**src/rtl/freq_div_ctrl.sv**
```systemverilog
// Round-robin arbitrated ratio controller for freq_div_and_switch: grants one requester,
// applies its ratio, then holds off for a settle window. Optional switch counter: FREQ_DIV_CTRL_SWCNT_EN.
module freq_div_ctrl #(
  parameter int NREQ           = 4,
  parameter int DW             = 8,
  parameter int SETTLE_PERIODS = 2
) (
  input  logic                 clk,
  input  logic                 rst,
  input  logic [NREQ-1:0]      req_valid,
  input  logic [NREQ*DW-1:0]   req_div,
  output logic [NREQ-1:0]      req_ready,
  output logic [DW-1:0]        div,
  output logic                 busy,
  output logic [2:0]           owner
`ifdef FREQ_DIV_CTRL_SWCNT_EN
  ,
  output logic [15:0]          sw_cnt
`endif
);

  localparam int PW = (NREQ > 1) ? $clog2(NREQ) : 1;
  localparam int CW = DW + 4;

  typedef enum logic [1:0] {IDLE, APPLY, SETTLE} state_t;

  state_t          state_q, state_d;
  logic [DW-1:0]   div_q, div_d;
  logic [DW-1:0]   nxt_q, nxt_d;
  logic [PW-1:0]   rr_ptr_q, rr_ptr_d;
  logic [2:0]      owner_q, owner_d;
  logic [CW-1:0]   cnt_q, cnt_d;
  logic [CW-1:0]   settle_len;

  logic [PW-1:0]   grant_idx;
  logic            grant_found;
  logic [NREQ-1:0] grant_oh;
  logic            accept;
  logic            changed;

  logic [DW-1:0]   div_arr    [NREQ];
  logic [PW-1:0]   cand_idx   [NREQ];
  logic [NREQ-1:0] cand_valid;

  // Candidate k is the requester k places after rr_ptr, wrapping at NREQ.
  for (genvar gi = 0; gi < NREQ; gi++) begin : g_cand
    logic [PW:0] sum;
    assign div_arr[gi]    = req_div[gi*DW +: DW];
    assign sum            = {1'b0, rr_ptr_q} + (PW+1)'(gi);
    assign cand_idx[gi]   = (sum >= (PW+1)'(NREQ)) ? PW'(sum - (PW+1)'(NREQ)) : PW'(sum);
    assign cand_valid[gi] = req_valid[cand_idx[gi]];
  end

  always_comb begin
    grant_found = 1'b0;
    grant_idx   = '0;
    for (int k = 0; k < NREQ; k++) begin
      if (!grant_found && cand_valid[k]) begin
        grant_found = 1'b1;
        grant_idx   = cand_idx[k];
      end
    end
  end

  always_comb begin
    grant_oh = '0;
    if (grant_found) grant_oh[grant_idx] = 1'b1;
  end

  assign accept     = |(req_valid & req_ready);
  assign changed    = (nxt_q != div_q);
  // Settle window length: whole output periods of the new ratio (period = 2*nxt+2 cycles).
  assign settle_len = CW'(SETTLE_PERIODS) * ((CW'(nxt_q) << 1) + CW'(2));

  // State register
  always_ff @(posedge clk) begin
    if (rst) begin
      state_q  <= IDLE;
      div_q    <= '0;
      nxt_q    <= '0;
      rr_ptr_q <= '0;
      owner_q  <= '0;
      cnt_q    <= '0;
    end else begin
      state_q  <= state_d;
      div_q    <= div_d;
      nxt_q    <= nxt_d;
      rr_ptr_q <= rr_ptr_d;
      owner_q  <= owner_d;
      cnt_q    <= cnt_d;
    end
  end

  // Next-state logic
  always_comb begin
    state_d = state_q;
    case (state_q)
      IDLE:    if (accept) state_d = APPLY;
      APPLY:   state_d = changed ? SETTLE : IDLE;
      SETTLE:  if (cnt_q == '0) state_d = IDLE;
      default: state_d = IDLE;
    endcase
  end

  always_comb begin
    div_d    = div_q;
    nxt_d    = nxt_q;
    rr_ptr_d = rr_ptr_q;
    owner_d  = owner_q;
    cnt_d    = cnt_q;
    case (state_q)
      IDLE: begin
        if (accept) begin
          nxt_d    = div_arr[grant_idx];
          owner_d  = 3'(grant_idx);
          rr_ptr_d = (grant_idx == PW'(NREQ-1)) ? '0 : grant_idx + PW'(1);
        end
      end
      APPLY: begin
        div_d = nxt_q;
        if (changed) cnt_d = settle_len - CW'(1);
      end
      SETTLE: begin
        if (cnt_q != '0) cnt_d = cnt_q - CW'(1);
      end
      default: cnt_d = '0;
    endcase
  end

  // Output logic; ready is suppressed during the reset cycle.
  always_comb begin
    req_ready = '0;
    if (state_q == IDLE && !rst) req_ready = grant_oh;
  end

  assign busy  = (state_q != IDLE);
  assign div   = div_q;
  assign owner = owner_q;

`ifdef FREQ_DIV_CTRL_SWCNT_EN
  logic [15:0] sw_cnt_q, sw_cnt_d;

  always_comb begin
    sw_cnt_d = sw_cnt_q;
    if (state_q == APPLY && changed && sw_cnt_q != 16'hFFFF) sw_cnt_d = sw_cnt_q + 16'd1;
  end

  always_ff @(posedge clk) begin
    if (rst) sw_cnt_q <= '0;
    else     sw_cnt_q <= sw_cnt_d;
  end

  assign sw_cnt = sw_cnt_q;
`endif

endmodule

```
**config.mk**
```make
export PLATFORM = ihp-sg13g2
export DESIGN_NAME = freq_div_ctrl
export DESIGN_NICKNAME = d
export VERILOG_FILES = /design/src/rtl/freq_div_ctrl.sv
export SDC_FILE = /design/constraint.sdc
export NUM_CORES = 1
export LEC_CHECK = 0
export BUFFER_PORTS_ARGS = -buffer_cell sg13g2_buf_2
export CAP_MARGIN = 15
export CELL_PAD_IN_SITES_DETAIL_PLACEMENT = 1
export CELL_PAD_IN_SITES_GLOBAL_PLACEMENT = 1
export CORE_UTILIZATION = 42
export CTS_CLUSTER_SIZE = 7
export DETAILED_ROUTE_END_ITERATION = 16
export GPL_ROUTABILITY_DRIVEN = 1
export PLACE_DENSITY_LB_ADDON = 0.15
export SKIP_LAST_GASP = 1
export SYNTH_ARGS = -nofsm -noshare
export SYNTH_HDL_FRONTEND = slang
export SYNTH_SLANG_ARGS = --single-unit
```
**constraint.sdc**
```tcl
create_clock -name clk -period 1.59 [get_ports clk]
set_input_delay 0.159 -clock clk [delete_from_list [all_inputs] [get_ports clk]]
set_output_delay 0.159 -clock clk [all_outputs]
set_load 0.05 [all_outputs]
```
Word level (Yosys, flattened, before mapping)
Cells that the tools add are included.
{"block": "word_totals", "mem_bits_ro": 0, "input_bits": 38, "ramBits": 0, "out_inout_bits": 16, "n_memories": 0, "word_cells": 91, "reg_bits": 34, "latchBits": 0}
{"block": "classes", "n_mux": 35, "bitwise_logic": 3, "n_mul": 0, "div_mod_pow": 0, "n_lt_le_gt_ge": 11, "addsub": 11, "n_eq_ne": 8, "n_reduce_logical": 17, "shift": 0}
{"op": "$pmux 12 s3", "n": 1}
{"op": "$mux 12", "n": 2}
{"op": "$mux 2", "n": 12}
{"op": "$bmux 8 s2", "n": 1}
{"op": "$mux 8", "n": 2}
{"op": "$lt 2x3->1 const B", "n": 5}
{"op": "$ge 3x3->1 const B", "n": 4}
{"op": "$logic_not 12->1", "n": 1}
{"op": "$reduce_bool 12->1", "n": 1}
{"op": "$sub 11x1->12 const B", "n": 1}
{"op": "$sub 12x1->12 const B", "n": 1}
{"op": "$add 9x2->10 const B", "n": 1}
{"op": "$mux 1", "n": 9}
{"op": "$bmux 1 s2", "n": 4}
{"op": "$mux 4", "n": 2}
{"op": "$ne 2x2->1 const B", "n": 4}
{"op": "$ne 8x8->1", "n": 1}
{"op": "$sub 2x1->2 const B", "n": 4}
{"op": "$add 2x2->3 const B", "n": 2}
{"op": "$pmux 2 s3", "n": 1}
{"op": "$logic_and 1x1->1", "n": 5}
{"op": "$and 4x4->4", "n": 1}
{"op": "$eq 2x2->1 const B", "n": 2}
{"op": "$logic_not 1->1", "n": 4}
{"op": "other kinds (13)", "n": 14}

Longest topological paths before layout
Gate-level depths: netlist of the first run.
{"block": "logic_depth", "depth_word": 24, "ltp_mapped": 7, "depth_no_buf": 6}

Worst setup path before layout of the first run
OpenSTA, ideal clock, no wires.
{"block": "synth_path", "path_type": "register to output", "from": "register rr_ptr_q[1]", "to": "output port req_ready[1]", "path_stages_with_launch": 6, "slack_ps": 119, "arrival_time_ps": 1312, "n_path_buf": 1, "path_cell_list": "dfrbpq_1 mux2_1 a221oi_1 buf_1 and2_1 nor2b_1"}
{"block": "synth_via", "elab_chain_cells": 20}
{"item": "start: declaration", "line_no": "30", "text": "logic [PW-1:0] rr_ptr_q, rr_ptr_d;"}
{"item": "start signal: assignment", "line_no": "88", "text": "rr_ptr_q <= rr_ptr_d;"}
{"item": "parallel branches: the longest is 18 deep, another holds $add 2x1->3"}
{"item": "$mux 4 *", "line_no": "67", "text": "if (grant_found) grant_oh[grant_idx] = 1'b1;"}
{"item": "$mux 4 *", "line_no": "133", "text": "if (state_q == IDLE && !rst) req_ready = grant_oh;"}
{"item": "end: declaration", "line_no": "12", "text": "output logic [NREQ-1:0] req_ready,"}
Every way passes the cells marked *. The select of a mux whose other input is x is not followed.

Worst setup path in the final report of the first run
Ends and elaborated chain as after synthesis.

==> key figures, run 1 <==
Timing
  – Final worst setup slack: 0.117 ns
  – Final hold vios: 0
  – Final Cycle Share: 92.6%
  – Max-fanout violation count: 0
  – Slew Limit Fails: 0
  – Fmax: 0.679 GHz
  – Max-slew headroom: 88.3%
  – Worst hold slack: 0.211 ns
  – Minimum clock period: 1.47 ns
  – # setup viols final: 0
  – Worst slew pin tran: 0.292 ns
  – Layout Skew: 0.00565 ns

GRT
  – Largest net degree at the start of global routing: 9
  – Antenna violations before repair: 0
  – Vias in the first global route: 1946
  – First-pass GRT wire length: 12100 um
  – Gr usage total: 6.81%
  – GRT overflow: 0

Setup path
  – Crit. Startpoint: rr_ptr_q[1]
  – RR Startpoint: rr_ptr_q[1]
  – Worst-path fanout max: 5
  – Crit path arrival time: 1.31 ns
  – Crit start category: flip-flop
  – CP Class: reg -> out
  – Critical Path RT: 1.43 ns
  – Critical Path Sink Type: output port

Pwr
  – Worst VDD drop: 19.7 mV
  – Pwr Density: 757 nW/um2
  – Pwr Total: 0.00352 W
  – Leak pwr: 225 nW

Synth
  – Post-Syn Area per Cell: 15.9 um2
  – YS warnings: 1
  – Unique cell type count in the Yosys netlist: 29
  – Flops & latches, synth: 34
  – Syn Inst Count: 233
  – Seq/Total Area, Yosys: 45.0%
  – Post-Syn Area: 3700 um2

Drt
  – DR top layer: Metal4
  – DR WL Metal4: 124 um
  – Post-Route WL: 7620 um
  – Drt wl/cell: 22.2 um
  – Vias per inst: 5.21
  – Metal3 WL: 3460 um
  – Wl on Metal2: 4030 um
  – Final antenna-violating net count: 0
  – Vias: 1791
  – DRC Markers: 0
  – Drt first pass iters: 5
  – Iter 0 DRT Violations: 114

Clock tree
  – Clk Latency, worst-skew pair: 0.23 ns
  – Total CTS buffers: 9
  – H-tree Lvls: 3
  – Max clock buf depth: 2
  – Hold-fix buffers, CTS: 0
  – Root buffer cell: buf_4
  – Clk sink count: 34
  – Worst-path clk slew: 0.04 ns
  – CTS tree: done

Placed design
  – Cell Area, Placed: 4460 um2
  – Placer Congestion: 0.563
  – Place WS: 0.186 ns
  – Detailed placement HPWL: 6190 um
  – Port Buffers: 52

Floorplanning
  – Die width: 129 um
  – # Taps: 0
  – Initial Util: 43.6%
  – Placeable Area: 8490 um2
  – Std-Cell Rows: 24
  – Die H: 129 um
  – Die Footprint: 16600 um2
  – Io pins: 54

Min path
  – Tightest Hold Check Type: in -> reg
  – Hold_sp: req_div[12]

Cells and area
  – Nets: 378
  – # diodes: 0
  – Area grow syn2layout: 25.5%
  – FILL cells: 626
  – Fraction of layout cells with a size suffix above 1: 19.8%
  – Post-Route Utilization: 54.7%
  – Final instance area: 4650 um2

Flow run
  – Max Cap Violations: 0

Outcome
  – Outcome: finished, final reports clean
[timing repair]
action	CTS	global route
setup endpoints to repair	1	7
setup buffers	1	1
pin swaps	0	1
resized for setup	0	2
[placed cells by master, fill, tap and decap left out, types with 4 or more instances in the layout]
| cell type | count |
|---|---|
| a21o_1 | 4 |
| inv_1 | 13 |
| mux2_1 | 17 |
| buf_4 | 11 |
| nor3_1 | 7 |
| buf_2 | 52 |
| xor2_1 | 4 |
| o21ai_1 | 15 |
| buf_1 | 18 |
| nor2b_1 | 13 |
| nand2_1 | 39 |
| nor2_1 | 18 |
| tiehi | 34 |
| xnor2_1 | 13 |
| a22oi_1 | 8 |
| dfrbpq_1 | 34 |
| nand2b_1 | 6 |
| a21oi_1 | 14 |
[stage by stage]
step	TNS, ns	cells
3_5_place_dp	0	327
3_3_place_gp	0	327
6_report	0	344
2_1_floorplan	0	266
4_1_cts	0	343
5_1_grt	-0.000250	344
[cells in the mapped netlist (all sizes together)]
master	instances	area [um2]
tielo	1	7.26
nand2	39	283
a21oi	14	127
a22oi	8	86.8
tiehi	1	7.26
xnor2	13	189
xor2	4	58.1
nor2	18	131
a221oi	3	43.5
nor3	10	112
nor2b	13	118
nand3b	3	38.1
a21o	4	50.8
or2	1	9.07
o21ai	15	136
nand2b	6	54.4
and2	3	27.2
buf	9	88.9
nand4	2	21.8
dfrbpq	34	1670
nor4	4	54.4
mux2	18	328
nand3	3	27.2
inv	7	38.1
[area by class of cell]
class | instances | area, um2 | area share (%)
clock buffers | 9 | 131 | 2.81
clock inverters | 6 | 32.7 | 0.703
inverters | 7 | 38.1 | 0.820
multi-input cells | 181 | 1900 | 40.8
flip-flops and latches | 34 | 1670 | 35.8
tie cells | 35 | 254 | 5.46
repair buffers | 72 | 631 | 13.6
[cells by family (layout without fill, tap and decap cells)]
| family | after synthesis | count (layout) | share of synthesized area, % |
|---|---|---|---|
| DFF | 34 | 34 | 45.0 |
| muxes | 18 | 18 | 8.87 |
| other | 2 | 35 | 0.392 |
| buffers and inverters | 16 | 94 | 3.43 |
| xor gates and xnor gates | 17 | 17 | 6.66 |
| AOI/OAI and AO/OA | 44 | 44 | 12.0 |
| and+or+nand+nor | 102 | 102 | 23.7 |
[final timing paths]
check / endpoint / slack [ns] / cells after the start
min: nxt_q[4] / 0.21 / 4
max: req_ready[1] / 0.12 / 6
min reg2reg: cnt_q[11] / 0.30 / 2
max reg2reg: nxt_q[4] / 0.12 / 8
[critical path, cell delays in order, from the launching register on]
cell and delay [ns]:
dfrbpq_1 0.23, mux2_1 0.18, a221oi_1 0.18, buf_2 0.14
and2_1 0.11, nor2b_1 0.11, buf_4 0.15
[sequential cells by signal (all words and copies together) (netlist names)]
| register | cells |
|---|---|
| cnt_q | 12 |
| state_q | 2 |
| rr_ptr_q | 2 |
| nxt_q | 8 |
| owner | 2 |
| div | 8 |
[power breakdown]
group | internal, W | switching [W]
registers | 0.00150 | 0.000164
logic | 0.000645 | 0.000775
clock network | 0.000218 | 0.000213
total | 0.00237 | 0.00115
[metal layers]
| layer | GRT usage, % | vias up |
|---|---|---|
| Metal1 | - | 1006 |
| Metal2 | 16.9 | 767 |
| Metal3 | 11.0 | 18 |
| Metal4 | 0 | 0 |
| Metal5 | 0 | - |
Power figures use the tool's default switching activity.
==> run 2, diff against run 1 <==
- PLACE_DENSITY_LB_ADDON: 0.15 -> 0.1
==> run 2 against run 1 <==
Net effect:
- worst hold slack lost 0.099 ns
- core utilization is essentially flat
- largest cell class unchanged
- first-iteration DRC count shrank 23%
- clock-buffer cell count is the same
- register-to-register slack gained 0.03 ns
- design area is essentially flat
- highest routed layer unchanged
- via count grew 1.8%
- die area is the same
- maximum frequency grew 0.15%
- cell count is the same
==> key figures, run 2 (synthesis results as in run 1) <==
Setup path
  – RR Startpoint: rr_ptr_q[1]
  – Register-to-register setup slack: 0.15 ns
  – Worst-path fanout max: 5
  – Crit start category: flip-flop
  – Critical Path Sink Type: output port
  – Critical Path RT: 1.43 ns
  – Reg-to-reg endpoint: nxt_q[4]
  – R2R depth: 8
  – Crit path arrival time: 1.31 ns
  – CP Class: reg -> out

Timing
  – RSZ-0062 raised after global routing: no
  – Worst hold slack: 0.113 ns
  – Layout Skew: 0.00494 ns
  – # setup viols final: 0
  – Max-fanout violation count: 0
  – Setup TNS Final: 0 ns
  – Worst slew pin tran: 0.309 ns
  – Max-slew headroom: 87.7%
  – Minimum clock period: 1.47 ns
  – Final hold vios: 0
  – Slew Limit Fails: 0
  – Final Cycle Share: 92.5%
  – Fmax: 0.680 GHz

Drt
  – Vias: 1824
  – Iter 0 DRT Violations: 88
  – DRC Markers: 0
  – Final antenna-violating net count: 0
  – Post-Route WL: 7740 um
  – DR top layer: Metal4
  – Wl on Metal2: 4190 um
  – Drt wl/cell: 22.5 um
  – Metal3 WL: 3450 um
  – Drt first pass iters: 4
  – Vias per inst: 5.30
  – DR WL Metal4: 96 um

Cells and area
  – Fraction of layout cells with a size suffix above 1: 20.3%
  – Top reg by flops: cnt_q
  – Nets: 378
  – Reg area: 1670 um2
  – Footprint of the multi-input gates: 1900 um2
  – # diodes: 0
  – Non-Filler Instances: 344
  – FILL cells: 625
  – Most frequent cells in the layout: buf_2, nand2_1, dfrbpq_1, tiehi, nor2_1
  – Most common cell after layout, fill and taps aside: buf_2
  – Area grow syn2layout: 25.6%
  – Largest register FFs: 12

Floorplanning
  – Die Footprint: 16600 um2
  – Io pins: 54
  – # Taps: 0
  – Die width: 129 um
  – Std-Cell Rows: 24
  – Placeable Area: 8490 um2
  – Die H: 129 um
  – Initial Util: 43.6%

GRT
  – Gr usage total: 6.91%
  – Vias in the first global route: 2051
  – Antenna violations before repair: 0
  – Largest net degree at the start of global routing: 9
  – GRT overflow: 0
  – First-pass GRT wire length: 12400 um

Flow run
  – Max Cap Violations: 0

Clock tree
  – Clk sink count: 34
  – H-tree Lvls: 3
  – Worst-path clk slew: 0.04 ns
  – Total CTS buffers: 9
  – Hold-fix buffers, CTS: 0
  – Max clock buf depth: 2
  – Root buffer cell: buf_4
  – CTS tree: done
  – Clk Latency, worst-skew pair: 0.22 ns

Placed design
  – Detailed placement HPWL: 6280 um
  – Placer Congestion: 0.544
  – Port Buffers: 52
  – Placed cell count: 326

Pwr
  – Pwr Total: 0.00354 W
  – Leak pwr: 223 nW
  – Pwr Density: 760 nW/um2
  – Worst VDD drop: 6.25 mV

Min path
  – Hold_sp: rst
  – Tightest Hold Check Type: in -> reg
  – Worst hold stages: 2
  – Min-Delay Endpoint: div[7]

Outcome
  – Outcome: finished, final reports clean
==> run 2: changes by cell type in the layout (fill, tap and decap cells not counted) <==
cell	change
buf_2	+2
buf_1	-2
==> run 2: power by group <==
part	total (W)	switching, W	internal, W
Clock	0.000432	0.000213	0.000219
Combinational	0.00144	0.000788	0.000656
Sequential	0.00166	0.000160	0.00150
==> run 2: cell type report <==
type	count	share of cell area, %
inverter	7	0.819
clock inverter	6	0.702
sequential	34	35.8
multi-input combinational	181	40.8
tie	35	5.46
timing repair buffer	72	13.7
clock buffer	9	2.81
==> run 2: worst max-delay path by stage <==
stage | startpoint | endpoint | slack, ns
after floorplan | rr_ptr_q[1] | req_ready[1] | 0.12
after global placement | rr_ptr_q[1] | nxt_q[2] | 0.28
after detailed placement | rr_ptr_q[1] | nxt_q[4] | 0.22
after CTS | rr_ptr_q[1] | req_ready[1] | 0.006
after global routing | state_q[0] | req_ready[0] | 0.0002
final | rr_ptr_q[1] | req_ready[1] | 0.12
==> run 2: worst max-delay path: stages (launching register included) <==
cell      delay [ns]
dfrbpq_1        0.23
mux2_1          0.18
a221oi_1        0.17
buf_2           0.13
and2_1          0.11
nor2b_1         0.12
buf_4           0.15
==> run 2: through the flow <==
stage | cell area [um2] | setup WS (ns) | util, %
6_report | 4650 | 0.119 | 54.8
3_5_place_dp | 4460 | 0.219 | 52.5
3_3_place_gp | 4460 | 0.276 | 52.5
5_1_grt | 4650 | 0.000185 | 54.8
4_1_cts | 4620 | 0.00602 | 54.5
2_1_floorplan | 3940 | 0.119 | -
==> run 2: metal layers <==
metal,global-route usage [%],vias to the layer above
Metal5,0,-
Metal4,0,0
Metal3,11.1,15
Metal2,17.3,806
Metal1,-,1003
==> run 2: what timing repair did <==
| action | 4_1_cts | 5_1_grt |
|---|---|---|
| setup endpoints to repair | 0 | 2 |
| gates resized for setup | 0 | 1 |
| setup buffers | 0 | 3 |
| hold endpoints to repair | 0 | 0 |
